===== config.mk =====
export PLATFORM = asap7
export DESIGN_NAME = node_port_arbiter
export DESIGN_NICKNAME = d
export VERILOG_FILES = /design/src/rtl/node_port_arbiter.sv
export SDC_FILE = /design/constraint.sdc
export NUM_CORES = 1
export LEC_CHECK = 0
export ABC_AREA = 1
export BUFFER_PORTS_ARGS = -buffer_cell BUFx2_ASAP7_75t_R
export CAP_MARGIN = 40
export CORE_MARGIN = 0.5
export CORE_UTILIZATION = 45
export CORNER = TC
export DETAILED_ROUTE_END_ITERATION = 10
export PLACE_DENSITY = 0.69
export SYNTH_ARGS = -nofsm -noshare
export SYNTH_HDL_FRONTEND = slang
export SYNTH_SLANG_ARGS = --single-unit
export TNS_END_PERCENT = 30

===== constraint.sdc =====
# times in ps, capacitances in fF
create_clock -name clk -period 320 [get_ports clk]
set_input_delay 32 -clock clk [delete_from_list [all_inputs] [get_ports clk]]
set_output_delay 32 -clock clk [all_outputs]
set_load 0.5 [all_outputs]

===== src/rtl/node_port_arbiter.sv =====
// Round-robin wormhole packet arbiter for one router output port: grants one input and holds it from head to tail.
// Optional stall watchdog enabled by defining NODE_ARB_TIMEOUT_EN.
module node_port_arbiter #(
    parameter int N_REQ          = 5,
    parameter int TIMEOUT_CYCLES = 64
) (
    input  logic                     clk,
    input  logic                     rst,
    input  logic [N_REQ-1:0]         req,
    input  logic [N_REQ-1:0]         tail,
    input  logic                     out_ready,
    output logic [N_REQ-1:0]         grant,
    output logic                     grant_valid,
    output logic [$clog2(N_REQ)-1:0] grant_idx,
    output logic                     xfer,
    output logic                     timeout
);
    localparam int IW = $clog2(N_REQ);

    typedef enum logic {
        IDLE   = 1'b0,
        LOCKED = 1'b1
    } state_t;

    state_t          state_q;
    logic [N_REQ-1:0] grant_q;
    logic [IW-1:0]   grant_idx_q;
    logic [IW-1:0]   ptr_q;
    logic [IW-1:0]   ptr_adv;
    logic [IW-1:0]   sel_idx;
    logic [N_REQ-1:0] sel_onehot;
    logic [N_REQ-1:0] cand_hit;
    logic [IW-1:0]   cand_idx [N_REQ];
    logic            req_g;
    logic            tail_g;

    // cand_idx[gi] is the input sitting gi places after the pointer, wrapped.
    for (genvar gi = 0; gi < N_REQ; gi++) begin : g_cand
        logic [IW:0] sum;
        assign sum          = {1'b0, ptr_q} + (IW+1)'(gi);
        assign cand_idx[gi] = (sum >= (IW+1)'(N_REQ)) ? IW'(sum - (IW+1)'(N_REQ)) : sum[IW-1:0];
        assign cand_hit[gi] = req[cand_idx[gi]];
        assign sel_onehot[gi] = (sel_idx == IW'(gi));
    end

    always_comb begin
        sel_idx = '0;
        for (int k = N_REQ - 1; k >= 0; k--) begin
            if (cand_hit[k]) begin
                sel_idx = cand_idx[k];
            end
        end
    end

    assign ptr_adv     = (grant_idx_q == IW'(N_REQ - 1)) ? '0 : grant_idx_q + IW'(1);
    assign req_g       = req[grant_idx_q];
    assign tail_g      = tail[grant_idx_q];
    assign grant       = grant_q;
    assign grant_idx   = grant_idx_q;
    assign grant_valid = |grant_q;
    assign xfer        = grant_valid & req_g & out_ready;

`ifdef NODE_ARB_TIMEOUT_EN
    localparam int SW = $clog2(TIMEOUT_CYCLES + 1);
    logic [SW-1:0] stall_q;
    logic          timeout_q;
    assign timeout = timeout_q;
`else
    // Watchdog absent: the comparison is constant false for any legal TIMEOUT_CYCLES.
    assign timeout = (TIMEOUT_CYCLES < 0);
`endif

    always_ff @(posedge clk or posedge rst) begin
        if (rst) begin
            state_q     <= IDLE;
            grant_q     <= '0;
            grant_idx_q <= '0;
            ptr_q       <= '0;
`ifdef NODE_ARB_TIMEOUT_EN
            stall_q     <= '0;
            timeout_q   <= 1'b0;
`endif
        end else begin
`ifdef NODE_ARB_TIMEOUT_EN
            timeout_q <= 1'b0;
`endif
            case (state_q)
                IDLE: begin
                    if (|req) begin
                        grant_q     <= sel_onehot;
                        grant_idx_q <= sel_idx;
                        state_q     <= LOCKED;
                    end
                end
                LOCKED: begin
                    if (xfer && tail_g) begin
                        grant_q     <= '0;
                        grant_idx_q <= '0;
                        ptr_q       <= ptr_adv;
                        state_q     <= IDLE;
`ifdef NODE_ARB_TIMEOUT_EN
                        stall_q     <= '0;
`endif
                    end
`ifdef NODE_ARB_TIMEOUT_EN
                    else if (!req_g) begin
                        // Final stalled cycle: force release and give the next input its turn.
                        if (stall_q == SW'(TIMEOUT_CYCLES - 1)) begin
                            grant_q     <= '0;
                            grant_idx_q <= '0;
                            ptr_q       <= ptr_adv;
                            state_q     <= IDLE;
                            stall_q     <= '0;
                            timeout_q   <= 1'b1;
                        end else begin
                            stall_q <= stall_q + SW'(1);
                        end
                    end else begin
                        stall_q <= '0;
                    end
`endif
                end
                default: state_q <= IDLE;
            endcase
        end
    end
endmodule


===== asap7_excerpts/config.mk =====
# Excerpt of asap7/config.mk
# The design's config.mk overrides what is set with ?=.
export DONT_USE_CELLS          = *x1p*_ASAP7* *xp*_ASAP7*
export DONT_USE_CELLS          += SDF* ICG*
export MIN_ROUTING_LAYER       ?= M2
export MIN_CLK_ROUTING_LAYER   ?= M4
export MAX_ROUTING_LAYER       ?= M7

===== asap7_excerpts/tech.lef =====
# Excerpt of asap7/lef/asap7_tech_1x_201209.lef
LAYER M1
  TYPE ROUTING ;
  DIRECTION VERTICAL ;
  PITCH 0.036 ;
  WIDTH 0.018 ;
END M1
LAYER M2
  TYPE ROUTING ;
  DIRECTION HORIZONTAL ;
  WIDTH 0.018 ;
  PITCH 0.045 0.036 ;
END M2
LAYER M3
  TYPE ROUTING ;
  DIRECTION VERTICAL ;
  PITCH 0.036 ;
  WIDTH 0.018 ;
END M3
LAYER M4
  TYPE ROUTING ;
  DIRECTION HORIZONTAL ;
  PITCH 0.048 ;
  WIDTH 0.024 ;
END M4
LAYER M5
  TYPE ROUTING ;
  DIRECTION VERTICAL ;
  PITCH 0.048 ;
  WIDTH 0.024 ;
END M5
LAYER M6
  TYPE ROUTING ;
  DIRECTION HORIZONTAL ;
  PITCH 0.064 ;
  WIDTH 0.032 ;
END M6
LAYER M7
  TYPE ROUTING ;
  DIRECTION VERTICAL ;
  PITCH 0.064 ;
  WIDTH 0.032 ;
  TYPE ROUTING ;
  DIRECTION VERTICAL ;
END M7
# Excerpt of asap7/lef/asap7sc7p5t_28_R_1x_220121a.lef
SITE asap7sc7p5t
  CLASS CORE ;
  SIZE 0.054 BY 0.270 ;
END asap7sc7p5t

===== asap7_excerpts/setRC.tcl =====
# Excerpt of asap7/setRC.tcl
# Resistance in kohm and capacitance in fF, per um of wire. Final timing uses extracted values instead.
set_layer_rc -layer M2 -resistance 4.62311E-02 -capacitance 1.84542E-01
set_layer_rc -layer M3 -resistance 3.63251E-02 -capacitance 1.53955E-01
set_layer_rc -layer M4 -resistance 2.03083E-02 -capacitance 1.89434E-01
set_layer_rc -layer M5 -resistance 1.93005E-02 -capacitance 1.71593E-01
set_layer_rc -layer M6 -resistance 1.18619E-02 -capacitance 1.76146E-01
set_layer_rc -layer M7 -resistance 1.25311E-02 -capacitance 1.47030E-01
set_wire_rc -signal -resistance 3.23151E-02 -capacitance 1.73323E-01
set_wire_rc -clock -resistance 5.13971E-02 -capacitance 1.44549E-01

===== asap7_excerpts/cells.lib =====
/* Parts of the Liberty data used for synthesis and timing (excerpt, values as in the source).
   Cells: for some kinds of gate, the type with the most total area after synthesis of run 1. It
   also covers part of the worst setup path after synthesis of run 1. Some of that path's arcs have
   their delay table, with only the index points near the path's slews and loads. All files have the
   units and conditions of the first. Everything else is left out. */
/* asap7/lib/NLDM/asap7sc7p5t_AO_RVT_TT_nldm_211120.lib.gz */
library (asap7sc7p5t_AO_RVT_TT_nldm_211120) {
  delay_model : table_lookup;
  capacitive_load_unit (1,ff);
  leakage_power_unit : "1pW";
  time_unit : "1ps";
  voltage_unit : "1V";
  input_threshold_pct_fall : 50;
  input_threshold_pct_rise : 50;
  nom_temperature : 25;
  nom_voltage : 0.7;
  output_threshold_pct_fall : 50;
  output_threshold_pct_rise : 50;
  slew_lower_threshold_pct_fall : 10;
  slew_lower_threshold_pct_rise : 10;
  slew_upper_threshold_pct_fall : 90;
  slew_upper_threshold_pct_rise : 90;
  operating_conditions (PVT_0P7V_25C) {
    process : 1;
    temperature : 25;
    voltage : 0.7;
  }
  lu_table_template (delay_template_7x7_x1) {
    variable_1 : input_net_transition;
    variable_2 : total_output_net_capacitance;
  }
  cell (AOI21x1_ASAP7_75t_R) {
    area : 0.11664;
    leakage_power () {
      value : 126.959;
    }
    pin (Y) {
      direction : output;
      function : "(!A1 * !B) + (!A2 * !B)";
      timing () {
        related_pin : "A2";
        timing_sense : negative_unate;
        timing_type : combinational;
        cell_rise (delay_template_7x7_x1) {
          index_1 ("5, 10, 20");
          index_2 ("1.44, 2.88, 5.76, 11.52");
          values ( \
            "13.0825, 18.6841, 29.846, 52.1161", \
            "14.4887, 20.0967, 31.2791, 53.5571", \
            "17.1697, 22.8172, 33.9947, 56.2696" \
          );
        }
      }
    }
    pin (A1) {
      direction : input;
      capacitance : 1.11252;
    }
    pin (A2) {
      direction : input;
      capacitance : 0.963289;
    }
    pin (B) {
      direction : input;
      capacitance : 1.13437;
    }
  }
}
/* asap7/lib/NLDM/asap7sc7p5t_INVBUF_RVT_TT_nldm_220122.lib.gz */
library (asap7sc7p5t_INVBUF_RVT_TT_nldm_211120) {
  lu_table_template (delay_template_7x7_x1) {
    variable_1 : input_net_transition;
    variable_2 : total_output_net_capacitance;
  }
  cell (INVx2_ASAP7_75t_R) {
    area : 0.05832;
    pin (Y) {
      direction : output;
      function : "!A";
      timing () {
        related_pin : "A";
        timing_sense : negative_unate;
        timing_type : combinational;
        cell_rise (delay_template_7x7_x1) {
          index_1 ("20, 40, 80");
          index_2 ("5.76, 11.52, 23.04");
          values ( \
            "20.7805, 32.1129, 54.7735", \
            "27.8112, 39.6002, 62.1793", \
            "38.1003, 53.869, 77.4781" \
          );
        }
      }
    }
    pin (A) {
      direction : input;
      capacitance : 1.19281;
    }
  }
}
/* asap7/lib/NLDM/asap7sc7p5t_OA_RVT_TT_nldm_211120.lib.gz */
library (asap7sc7p5t_OA_RVT_TT_nldm_211120) {
  lu_table_template (delay_template_7x7_x1) {
    variable_1 : input_net_transition;
    variable_2 : total_output_net_capacitance;
  }
  cell (OA21x2_ASAP7_75t_R) {
    area : 0.10206;
    pin (Y) {
      direction : output;
      function : "(A1 * B) + (A2 * B)";
      timing () {
        related_pin : "A1";
        timing_sense : positive_unate;
        timing_type : combinational;
        cell_rise (delay_template_7x7_x1) {
          index_1 ("40, 80, 160");
          index_2 ("1.44, 2.88");
          values ( \
            "31.4207, 35.1185", \
            "39.0918, 42.889", \
            "49.5126, 53.5061" \
          );
        }
      }
    }
    pin (A1) {
      direction : input;
      capacitance : 0.554684;
    }
    pin (A2) {
      direction : input;
      capacitance : 0.584891;
    }
    pin (B) {
      direction : input;
      capacitance : 0.572654;
    }
  }
  cell (OAI21x1_ASAP7_75t_R) {
    area : 0.11664;
    leakage_power () {
      value : 140.085;
    }
    pin (Y) {
      direction : output;
      function : "(!A1 * !A2) + (!B)";
    }
    pin (A1) {
      direction : input;
      capacitance : 1.1124;
    }
    pin (A2) {
      direction : input;
      capacitance : 0.952497;
    }
    pin (B) {
      direction : input;
      capacitance : 1.25069;
    }
  }
}
/* asap7/lib/NLDM/asap7sc7p5t_SEQ_RVT_TT_nldm_220123.lib */
library (asap7sc7p5t_SEQ_RVT_TT_nldm_220123) {
  lu_table_template (delay_template_7x7) {
    variable_1 : input_net_transition;
    variable_2 : total_output_net_capacitance;
  }
  cell (DFFASRHQNx1_ASAP7_75t_R) {
    area : 0.37908;
    leakage_power () {
      value : 288.555;
    }
    pin (QN) {
      direction : output;
      function : "IQN";
      timing () {
        related_pin : "CLK";
        timing_sense : non_unate;
        timing_type : rising_edge;
        cell_fall (delay_template_7x7) {
          index_1 ("5, 10");
          index_2 ("2.88, 5.76, 11.52");
          values ( \
            "67.2161, 80.6453, 102.26", \
            "68.9454, 82.3745, 103.994" \
          );
        }
      }
    }
    pin (CLK) {
      direction : input;
      capacitance : 0.462899;
    }
    pin (D) {
      direction : input;
      capacitance : 0.561679;
    }
    pin (RESETN) {
      direction : input;
      capacitance : 0.73979;
    }
    pin (SETN) {
      direction : input;
      capacitance : 1.07945;
    }
    ff (IQN,IQNN) {
      clear : "!SETN";
      clocked_on : "CLK";
      next_state : "!D";
      preset : "!RESETN";
    }
  }
}
/* asap7/lib/NLDM/asap7sc7p5t_SIMPLE_RVT_TT_nldm_211120.lib.gz */
library (asap7sc7p5t_SIMPLE_RVT_TT_nldm_211120) {
  lu_table_template (delay_template_7x7_x1) {
    variable_1 : input_net_transition;
    variable_2 : total_output_net_capacitance;
  }
  cell (NAND2x1_ASAP7_75t_R) {
    area : 0.08748;
    pin (Y) {
      direction : output;
      function : "(!A) + (!B)";
      timing () {
        related_pin : "A";
        timing_sense : negative_unate;
        timing_type : combinational;
        cell_fall (delay_template_7x7_x1) {
          index_1 ("10, 20, 40, 80");
          index_2 ("1.44, 2.88, 5.76");
          values ( \
            "10.9406, 15.108, 23.3538", \
            "13.1409, 17.5877, 25.8649", \
            "16.3091, 21.5071, 30.6774", \
            "20.5129, 27.1652, 38.1793" \
          );
        }
      }
    }
    pin (A) {
      direction : input;
      capacitance : 0.990183;
    }
    pin (B) {
      direction : input;
      capacitance : 0.990331;
    }
  }
  cell (NOR2x1_ASAP7_75t_R) {
    area : 0.08748;
    leakage_power () {
      value : 82.0628;
    }
    pin (Y) {
      direction : output;
      function : "(!A * !B)";
      timing () {
        related_pin : "B";
        timing_sense : negative_unate;
        timing_type : combinational;
        cell_rise (delay_template_7x7_x1) {
          index_1 ("10, 20");
          index_2 ("1.44, 2.88");
          values ( \
            "12.7294, 18.3724", \
            "15.8252, 21.623" \
          );
        }
      }
    }
    pin (A) {
      direction : input;
      capacitance : 1.00136;
    }
    pin (B) {
      direction : input;
      capacitance : 1.01718;
    }
  }
}

Cells and area after synthesis of run 1, for the excerpt's cell types
instances and area
  library cell                   number  area (um^2)
  DFFASRHQNx1                    11      4.170
  OAI21x1                        24      2.799
  NOR2x1                         27      2.362
  AOI21x1                        20      2.333
  NAND2x1                        22      1.925
  OA21x2                         5       0.510
  INVx2                          8       0.467
  types not in the excerpt (22)  83      8.004
  total                          200     22.570

Worst setup path after synthesis of run 1, arc by arc
No wires, ideal clock.

launch
  path type = register to register
  clock arrival at the launching flip-flop = 0.0 ps

arc by arc
  library cell  pins       edges         input slew (ps)  fanout  load (fF)  arc delay (ps)
  DFFASRHQNx1   CLK -> QN  rise -> fall  0.0              5       4.15       71.4
  INVx2         A -> Y     fall -> rise  46.2             7       7.21       32.5
  NOR2x1        B -> Y     rise -> fall  40.6             4       2.78       25.8
  INVx1         A -> Y     fall -> rise  28.0             2       2.25       21.1
  NAND2x1       A -> Y     rise -> fall  26.2             2       1.72       15.0
  AOI21x1       B -> Y     fall -> rise  21.7             1       0.96       16.3
  AOI21x1       A2 -> Y    rise -> fall  18.6             1       0.96       11.5
  AOI21x1       A2 -> Y    fall -> rise  14.3             5       4.58       27.9
  OA21x2        A1 -> Y    rise -> rise  46.5             1       1.10       31.8
  AOI21x1       A1 -> Y    rise -> fall  11.7             2       1.97       13.8
  NOR2x1        B -> Y     fall -> rise  19.2             2       2.31       19.1
  INVx2         A -> Y     rise -> fall  26.0             2       2.05       12.1
  OAI21x1       A2 -> Y    fall -> rise  12.9             1       0.56       11.8

at the end point
  data arrival time = 310.1 ps
  data required time = 293.1 ps
  setup slack = -17.0 ps

==> run metrics, run 1 <==
root buffer selected by CTS=BUFx2; Area contributors post-synth=DFFASRHQNx1 (18%), OAI21x1 (12%), NOR2x1 (10%); fin crit share=1.07; clock network fraction of design power=0.044; FF+latch count, synth=11; num rows=26; layout filler cell count=288; Ports=24; Multi-input gate area=15.6 µm²; Vias=1960; final wirelength=489 µm; WP data arrival=367 ps; most frequent cells in the layout=BUFx3 (48), NOR2x1 (25), BUFx2 (25); failing checks=setup timing; total power=0.000856 W; R2R Setup Slk=-23 ps; CTS clk-pin slew, worst paths=23 ps; M3 Resource Use GR=0.223; Worst setup EP type=register; layout cell share with drive strength beyond 1=0.408; Switching Share=0.505; CP Launch Type=register; GR Layer Usage M2=0.219; CTS tree=done; RSZ-0062 raised after global routing=yes; Total GRT Usage=0.101; Peak VDD IR=5.59 mV; Total Nets Final=296; cell internal pwr=0.000423 W; M4 Use GR=0.0189; worst hold path class=input port to asynchronous set/reset pin; drc violations=0; DRT antenna net count=0; crit path max fanout=5; drt first pass iters=3; initial core utilization=0.458; clk sinks=11; Max-Cap Viols=0; measured slew at the worst slew-check pin=98.0 ps; share of the synthesized area in the top cell type=0.185; largest net degree at the start of global routing=12; Tmin final=343 ps; number of CTS-inserted buffers=3; Seq/Total Area, Yosys=0.185; Clock Tree Buf Depth=2; Pins Over Slew Limit=0; max frequency=2.92 GHz; dpl ws=-29.5 ps; switching power of the nets=0.000433 W; status=finished with violations; vias in the first global route=1879; core area=49.3 µm²; Synthesis Warnings=1; cell taking the most area after synthesis=DFFASRHQNx1; ant diodes=0; Setup Skew=2.62 ps; Hold Fails Final Rpt=0; setup TNS=-118 ps; Buffers on Ports=22; final setup violation count=7; Chip Width=8.08 µm; relative slew slack=0.694; critical path type=register to register; Avg Cell Area, Syn=0.113 µm²; 1st-iter DRT viols=20; RePlAce Congestion=0.532; CP Data Required Time=345 ps; setup slack after layout=-22.5 ps; htree depth=1; Synth Instances=200; mean routed wirelength per cell=1.46 µm; pwr/cell area=27700 nW/µm²; remaining global-route overflow=0; Die Y=8.08 µm; part of the power in registers=0.084; Synth cell types=29; Synth Cell Area=22.6 µm²; most common cell after layout, fill and taps aside=BUFx3; Post-DP HPWL=422 µm; Skew-Pair Late Insertion Delay=42 ps; busiest grt layer=M3; via/cell ratio=5.87; Leak Pwr=26.0 nW; P&R area growth vs syn=36.7%; storage element area=4.17 µm²; first-pass GRT wire length=839 µm; Logic pwr share=0.872; hold_buf cts=0; die area=65.3 µm²
## cell type report
type                    instances  share of cell area
inverters                      35              0.0567
multi-input cells             143               0.507
clock buffers                   4              0.0137
flip-flops and latches         11               0.135
repair buffers                 77               0.221
well taps                      52              0.0491
tie cells                      12              0.0170
## path summary, 6_finish.rpt
check	start	to	cells after the start
max in group asynchronous	rst	grant[2]$_DFFE_PP0P_	2
setup / recovery	ptr_q[2]$_DFFE_PP0P_	grant[1]$_DFFE_PP0P_	13
setup reg to reg	ptr_q[2]$_DFFE_PP0P_	grant[1]$_DFFE_PP0P_	13
hold / removal	rst	ptr_q[1]$_DFFE_PP0P_	2
min in group clk	out_ready	ptr_q[0]$_DFFE_PP0P_	5
hold reg to reg	grant[0]$_DFFE_PP0P_	grant[0]$_DFFE_PP0P_	3
## cell families after synthesis
family | Yosys count | synth area share
compound gates | 65 | 0.334
xor+xnor | 3 | 0.0213
buf+inv | 44 | 0.125
flops | 11 | 0.185
other cells | 2 | 0.00388
simple gates | 75 | 0.331
## power groups by stage
stage / combinational, W / clock [W] / sequential [W]
after global routing: 0.000779 / 0.0000397 / 0.0000726
after CTS: 0.000740 / 0.0000383 / 0.0000718
after detailed placement: 0.000713 / 0 / 0.0000729
after floorplan: 0.000519 / 0 / 0.0000708
final: 0.000746 / 0.0000380 / 0.0000717
after global placement: 0.000710 / 0 / 0.0000726
## layer usage
metal	wire (µm)	part of all wire
M2	183	0.37
M3	263	0.54
M4	29	0.059
M5	13	0.027
M6	0	0
M7	0	0
## state kept, by name, summed over array words and instances, names as in the netlist
register / flops
grant: 4
state_q: 1
ptr_q: 3
grant_idx: 3
## Yosys cell counts
cell type and number:
DFFASRHQNx1 11, XNOR2x2 1, AOI21x1 20, NOR3x1 1, TIELOx1 1, NAND2x2 3
AO22x1 4, NOR2x2 3, INVx1 26, NOR2x1 27, OA221x2 1, NAND2x1 22
NAND3x1 6, XOR2x2 2, OAI21x1 24, BUFx3 1, BUFx4f 2, AND5x1 1
BUFx12f 2, INVx3 1, AND3x1 7, INVx2 8, TIEHIx1 1, OA21x2 5
BUFx2 4, AOI211x1 2, AO21x1 9, OR5x1 1, AND2x2 4
## worst max-delay path, cell delays in order (launching register included)
cell and delay (ps):
DFFASRHQNx1 75, BUFx3 33, XNOR2x2 38, NOR2x1 19
NAND2x1 14, AO21x1 22, AOI21x1 17, NOR2x2 22
INVx2 10, NOR2x1 12, OAI21x1 16, NAND2x1 18
INVx1 13, OAI21x1 13
## timing repair
action | in CTS | in global routing
setup buffers | 5 | 1
cloned | 0 | 0
setup endpoints to repair | 8 | 8
resized for setup | 6 | 1
pin swaps | 6 | 5
## per-stage QoR
step           std cells   util  area [µm²]  hold slack [ps]
3_5_place_dp         324  0.603        29.7             56.8
4_1_cts              333  0.623        30.7             7.61
6_report             334  0.626        30.9             7.15
3_3_place_gp         324  0.603        29.7             55.9
5_1_grt              334  0.626        30.9             9.16
2_1_floorplan        210      -        23.2             33.6
(Power assumes the default switching activity.)
==> run 2, diff against run 1 <==
--- a/config.mk
+++ b/config.mk
@@ -8,11 +8,13 @@
 export ABC_AREA = 1
 export BUFFER_PORTS_ARGS = -buffer_cell BUFx2_ASAP7_75t_R
 export CAP_MARGIN = 40
+export CELL_PAD_IN_SITES_DETAIL_PLACEMENT = 2
+export CELL_PAD_IN_SITES_GLOBAL_PLACEMENT = 2
 export CORE_MARGIN = 0.5
-export CORE_UTILIZATION = 45
+export CORE_UTILIZATION = 33
 export CORNER = TC
 export DETAILED_ROUTE_END_ITERATION = 10
-export PLACE_DENSITY = 0.69
+export PLACE_DENSITY = 0.82
 export SYNTH_ARGS = -nofsm -noshare
 export SYNTH_HDL_FRONTEND = slang
 export SYNTH_SLANG_ARGS = --single-unit
==> run 2 against run 1 <==
  * The flow still finishes with violations (setup timing)
  * Die area up 32%
  * Combinational power grew 5.6%
  * Fmax down 2.1%
  * Non-clock buffer count increased by 2
  * First-iteration DRC count decreased by 40%
  * Largest cell class unchanged
  * Largest power group unchanged
==> run metrics, run 2 (synthesis gave the netlist of run 1 again) <==
status=finished with violations; failing checks=setup timing; Multi-input gate area=15.8 µm² (+1.0%); storage element area=4.17 µm² (unchanged); Ports=24 (unchanged); WP data arrival=374 ps (+7 ps); Final Util=0.474 (-0.152); Clock Tree Buf Depth=2 (unchanged); hold_buf cts=0 (unchanged); setup slack after layout=-30.0 ps (-7.45 ps); CTS clk-pin slew, worst paths=25 ps (about the same); max frequency=2.86 GHz (-2.1%); first-pass GRT wire length=1.08 mm (+29%); CTS tree=done; Post-DP HPWL=532 µm (+26%); Chip Width=9.27 µm (+15%); drt first pass iters=4 (+1); Worst setup EP type=register; 1st-iter DRT viols=12 (-40%); num rows=30 (+15%); P&R area growth vs syn=39.7%; Skew-Pair Late Insertion Delay=42 ps (about the same); M4 wire len=34 µm (+17%); remaining global-route overflow=0 (unchanged); largest net degree at the start of global routing=12 (unchanged); vias in the first global route=2073 (+10%); worst hold path class=input port to asynchronous set/reset pin; Max stage delay on crit path=76 ps (about the same); Total Nets Final=298 (+0.68%); Die Y=9.27 µm (+15%); RSZ-0062 raised after global routing=yes; mean routed wirelength per cell=2.24 µm (+53%); core area=66.5 µm² (+35%); CP top delay family=buffers and inverters; total power=0.000898 W (+4.9%); DRT M2 WL=276 µm (+51%); top sig layer=M5; Leak Pwr=27.0 nW (+3.9%); via/cell ratio=6.14 (+4.6%); Peak VDD IR=4.45 mV (-20%); clk sinks=11 (unchanged); fin crit share=1.09 (+0.0233); root buffer selected by CTS=BUFx2; Largest register FFs=4 (unchanged); R2R Setup Slk=-30 ps (-7 ps); ant diodes=0 (unchanged); Total GRT Usage=0.102 (+0.000438); pwr/cell area=28500 nW/µm² (+2.7%); die area=85.9 µm² (+32%); Placed Area=29.5 µm² (-0.79%); Tmin final=350 ps (+7.45 ps); layout filler cell count=475 (+65%); DRT antenna net count=0 (unchanged); most common cell after layout, fill and taps aside=BUFx3; critical path type=register to register; CP Launch Type=register; most frequent CP cell=OAI21x1; final setup violation count=8 (+1); most frequent cells in the layout=BUFx3 (48), BUFx2 (25), NOR2x1 (24), OAI21x1 (24), INVx1 (23); measured slew at the worst slew-check pin=104 ps (+6.16 ps); layout cell share with drive strength beyond 1=0.423 (+0.0147); Setup Skew=2.99 ps (+0.372 ps); relative slew slack=0.674 (-0.0192); htree depth=1 (unchanged); final wirelength=770 µm (+57%); slowest CP cell=DFFASRHQNx1; Hold Fails Final Rpt=0 (unchanged); Pins Over Slew Limit=0 (unchanged); initial core utilization=0.339 (-0.119); CP Data Required Time=344 ps (about the same); Buffers on Ports=22 (unchanged); Vias=2111 (+7.7%); Hold Slack=11.2 ps (+4.07 ps); design area=31.5 µm² (+2.2%); Buf+Inv Stages, Crit Path=4 (+1); crit path max fanout=6 (+1); RePlAce Congestion=0.562 (+5.6%); drc violations=0 (unchanged); M3 Wirelength=440 µm (+67%); crit-path cells=BUFx3, INVx4, BUFx6f, NOR2x2, NOR2x1, BUFx3, OAI21x1, AO21x1, NAND2x1, NOR2x1, OAI21x1, NAND3x1, OAI21x1; number of CTS-inserted buffers=3 (unchanged); Max-Cap Viols=0 (unchanged)
## run 2: final cells by class
cell class	instances	area share
well taps	60	0.0555
flip-flops and latches	11	0.132
multi-input cells	143	0.501
inverters	35	0.0560
clock buffers	4	0.0134
repair buffers	79	0.225
tie cells	12	0.0167
## run 2: worst register-to-register path: stages, from the launching register on
cell and delay (ps):
DFFASRHQNx1 76, BUFx3 31, INVx4 14, BUFx6f 20, NOR2x2 11, NOR2x1 18, BUFx3 22, OAI21x1 14
AO21x1 30, NAND2x1 18, NOR2x1 15, OAI21x1 21, NAND3x1 22, OAI21x1 19
## run 2: power by group
part	total, W	switching (W)	leakage [nW]	internal [W]
logic	0.000788	0.000439	24.7	0.000349
clock network	0.0000382	0.0000156	0.512	0.0000226
registers	0.0000721	0.0000145	1.75	0.0000576
total	0.000898	0.000469	27.0	0.000429
## run 2: stage by stage
step	cells	setup TNS (ps)	worst slack [ps]
6_report	344	-161	-30.0
2_1_floorplan	210	-42.9	-9.55
5_1_grt	344	-259	-41.2
4_1_cts	336	-127	-25.6
3_5_place_dp	326	-167	-37.2
3_3_place_gp	326	-130	-30.7
## run 2: metal layers
metal | track usage | vias to the layer above
M5 | 0.0148 | 0
M1 | - | 802
M6 | 0 | 0
M2 | 0.212 | 1194
M7 | 0 | -
M4 | 0.0189 | 29
M3 | 0.238 | 86
## run 2: worst paths after layout
path                                 startpoint                    to  cells after the start
min in group clk                      out_ready  ptr_q[2]$_DFFE_PP0P_                      4
min reg2reg                grant[0]$_DFFE_PP0P_  grant[0]$_DFFE_PP0P_                      3
max reg2reg                ptr_q[2]$_DFFE_PP0P_  grant[3]$_DFFE_PP0P_                     13
max                        ptr_q[2]$_DFFE_PP0P_  grant[3]$_DFFE_PP0P_                     13
min                                         rst  grant[2]$_DFFE_PP0P_                      2
max in group asynchronous                   rst     state_q$_DFF_PP0_                      2
## run 2: timing repair
action | in CTS | in global routing
resized for setup | 1 | 10
cloned | 0 | 0
pin swaps | 14 | 13
setup endpoints to repair | 8 | 10
setup buffers | 6 | 8
==> run 3, diff against run 2 <==
--- a/config.mk
+++ b/config.mk
@@ -14,7 +14,9 @@
 export CORE_UTILIZATION = 33
 export CORNER = TC
 export DETAILED_ROUTE_END_ITERATION = 10
+export HOLD_SLACK_MARGIN = 3.0
 export PLACE_DENSITY = 0.82
+export SETUP_SLACK_MARGIN = 30.0
 export SYNTH_ARGS = -nofsm -noshare
 export SYNTH_HDL_FRONTEND = slang
 export SYNTH_SLANG_ARGS = --single-unit
==> constraint.sdc (replaced) <==
# times in ps, capacitances in fF
create_clock -name clk -period 320 [get_ports clk]
set_input_delay 48 -clock clk [delete_from_list [all_inputs] [get_ports clk]]
set_output_delay 48 -clock clk [all_outputs]
set_load 0.5 [all_outputs]
==> run 3 against run 2 <==
  * The flow still finishes with violations (setup timing)
  * Clock-buffer cell count unchanged
  * Clock skew about the same
  * Fmax increased by 0.93%
  * Final cell count increased by 0.29%
  * Sequential power decreased by 1%
  * Setup slack improved by 3.2 ps
  * Power about the same
  * Flip-flop and latch count unchanged
  * Cell area increased by 0.32%
==> run metrics, run 3 (synthesis gave the netlist of run 1 again) <==
Setup Skew=3.01 ps (+0.0257 ps); P&R area growth vs syn=40.1%; clk sinks=11 (unchanged); ant diodes=0 (unchanged); CP Data Required Time=345 ps (about the same); layout cell share with drive strength beyond 1=0.407 (-0.0155); Die Y=9.27 µm (unchanged); fin crit share=1.08 (-0.0101); Peak VDD IR=5.39 mV (+21%); Skew-Pair Late Insertion Delay=42 ps (about the same); Leak Pwr=27.2 nW (+0.94%); Total GRT Usage=0.106 (+0.00459); core area=66.5 µm² (unchanged); vias in the first global route=2131 (+2.8%); Post-DP HPWL=553 µm (+4.0%); root buffer selected by CTS=BUFx2; most frequent CP cell=AOI21x1; Pins Over Slew Limit=0 (unchanged); most frequent cells in the layout=BUFx3 (46), INVx1 (26), NOR2x1 (25), BUFx2 (25), OAI21x1 (24); pwr/cell area=28400 nW/µm² (-0.38%); measured slew at the worst slew-check pin=98.8 ps (-5.38 ps); Ports=24 (unchanged); 1st-iter DRT viols=7 (-5); failing checks=setup timing; worst hold path class=input port to asynchronous set/reset pin; Max stage delay on crit path=65 ps (-11 ps); htree depth=1 (unchanged); hold_buf cts=0 (unchanged); CTS clk-pin slew, worst paths=24 ps (about the same); RSZ-0062 raised after global routing=yes; Placed Area=30.3 µm² (+2.7%); initial core utilization=0.339 (unchanged); Hold Slack=23.7 ps (+12.5 ps); crit-path cells=BUFx6f, BUFx3, AOI21x1, OAI21x1, AOI21x1, OAI21x1, AOI21x1, BUFx3, AOI21x1, OAI21x1, AOI21x1, BUFx3, AOI21x1; Max-Cap Viols=0 (unchanged); layout filler cell count=477 (+0.42%); CTS tree=done; Worst setup EP type=register; crit path max fanout=5 (-1); remaining global-route overflow=0 (unchanged); via/cell ratio=6.02 (-1.8%); Total Nets Final=299 (+0.34%); setup slack after layout=-26.8 ps (+3.24 ps); Chip Width=9.27 µm (unchanged); drc violations=0 (unchanged); largest net degree at the start of global routing=12 (unchanged); relative slew slack=0.691 (+0.0168); Clock Tree Buf Depth=2 (unchanged); DRT antenna net count=0 (unchanged); drt first pass iters=2 (-2); mean routed wirelength per cell=2.09 µm (-6.5%); slowest CP cell=DFFASRHQNx1; Hold Fails Final Rpt=0 (unchanged); Final Util=0.476 (+0.00154); Vias=2078 (-1.6%); design area=31.6 µm² (+0.32%); final setup violation count=8 (unchanged); die area=85.9 µm² (unchanged); num rows=30 (unchanged); critical path type=register to register; first-pass GRT wire length=1.11 mm (+3.0%); final wirelength=722 µm (-6.2%); WP data arrival=372 ps (-2 ps); RePlAce Congestion=0.571 (+1.6%); CP Launch Type=register; Tmin final=347 ps (-3.24 ps); most common cell after layout, fill and taps aside=BUFx3; status=finished with violations; Buffers on Ports=22 (unchanged); max frequency=2.88 GHz (+0.93%); Largest register FFs=4 (unchanged); number of CTS-inserted buffers=3 (unchanged); setup TNS=-189 ps (-27.4 ps)
-- run 3: cell count changes in the layout (fill, tap and decap cells not counted), moves of 2 or more --
cell,previous run,this run
INVx1,23,26
BUFx6f,8,12
BUFx3,48,46
INVx2,9,7
-- run 3: what timing repair did --
| action | in CTS | in global routing |
|---|---|---|
| resized for setup | 3 | 1 |
| setup buffers | 4 | 4 |
| pin swaps | 9 | 6 |
| setup endpoints to repair | 12 | 12 |
-- run 3: final timing paths --
| check | startpoint | end | slack (ps) | cells past startpoint |
|---|---|---|---|---|
| hold reg to reg | grant[3]$_DFFE_PP0P_ | grant[3]$_DFFE_PP0P_ | 78 | 3 |
| hold / removal | rst | ptr_q[1]$_DFFE_PP0P_ | 24 | 2 |
| max in group asynchronous | rst | state_q$_DFF_PP0_ | 273 | 2 |
| min in group clk | out_ready | ptr_q[2]$_DFFE_PP0P_ | 66 | 4 |
| setup reg to reg | ptr_q[0]$_DFFE_PP0P_ | grant_idx[2]$_DFFE_PP0P_ | -27 | 13 |
| setup / recovery | ptr_q[0]$_DFFE_PP0P_ | grant_idx[2]$_DFFE_PP0P_ | -27 | 13 |
-- run 3: final cells by class --
| type | count | area, µm² | share of cell area |
|---|---|---|---|
| Clock buffer | 4 | 0.423 | 0.0134 |
| Multi-Input combinational cell | 143 | 15.7 | 0.496 |
| Sequential cell | 11 | 4.17 | 0.132 |
| Timing Repair Buffer | 80 | 7.38 | 0.233 |
| Tap cell | 60 | 1.75 | 0.0553 |
| Tie cell | 12 | 0.525 | 0.0166 |
| Inverter | 35 | 1.69 | 0.0535 |
-- run 3: layer usage --
layer	vias up	track usage	wire, µm
M1	804	-	-
M2	1188	0.218	269
M3	59	0.247	406
M4	27	0.0152	27
M5	0	0.0261	20
M6	0	0	0
M7	-	0	0
-- run 3: power breakdown --
| part | leakage, nW | switching (W) | internal (W) |
|---|---|---|---|
| logic | 25.0 | 0.000431 | 0.000357 |
| registers | 1.75 | 0.0000135 | 0.0000576 |
| clock network | 0.512 | 0.0000157 | 0.0000226 |
-- run 3: per-stage QoR --
stage / setup slack, ps / cells / power, W
floorplan: -9.30 / 210 / 0.000591
global placement: -28.7 / 333 / 0.000787
detailed placement: -34.9 / 333 / 0.000802
CTS: -24.2 / 341 / 0.000867
global route: -41.6 / 345 / 0.000934
finish: -26.8 / 345 / 0.000897
-- run 3: critical path: cells and delay by family (launching register included) --
| kind | cells | cell delay (ps) |
|---|---|---|
| AOI/OAI and AO/OA | 9 | 164 |
| DFF | 1 | 65 |
| buffers and inverters | 4 | 99 |
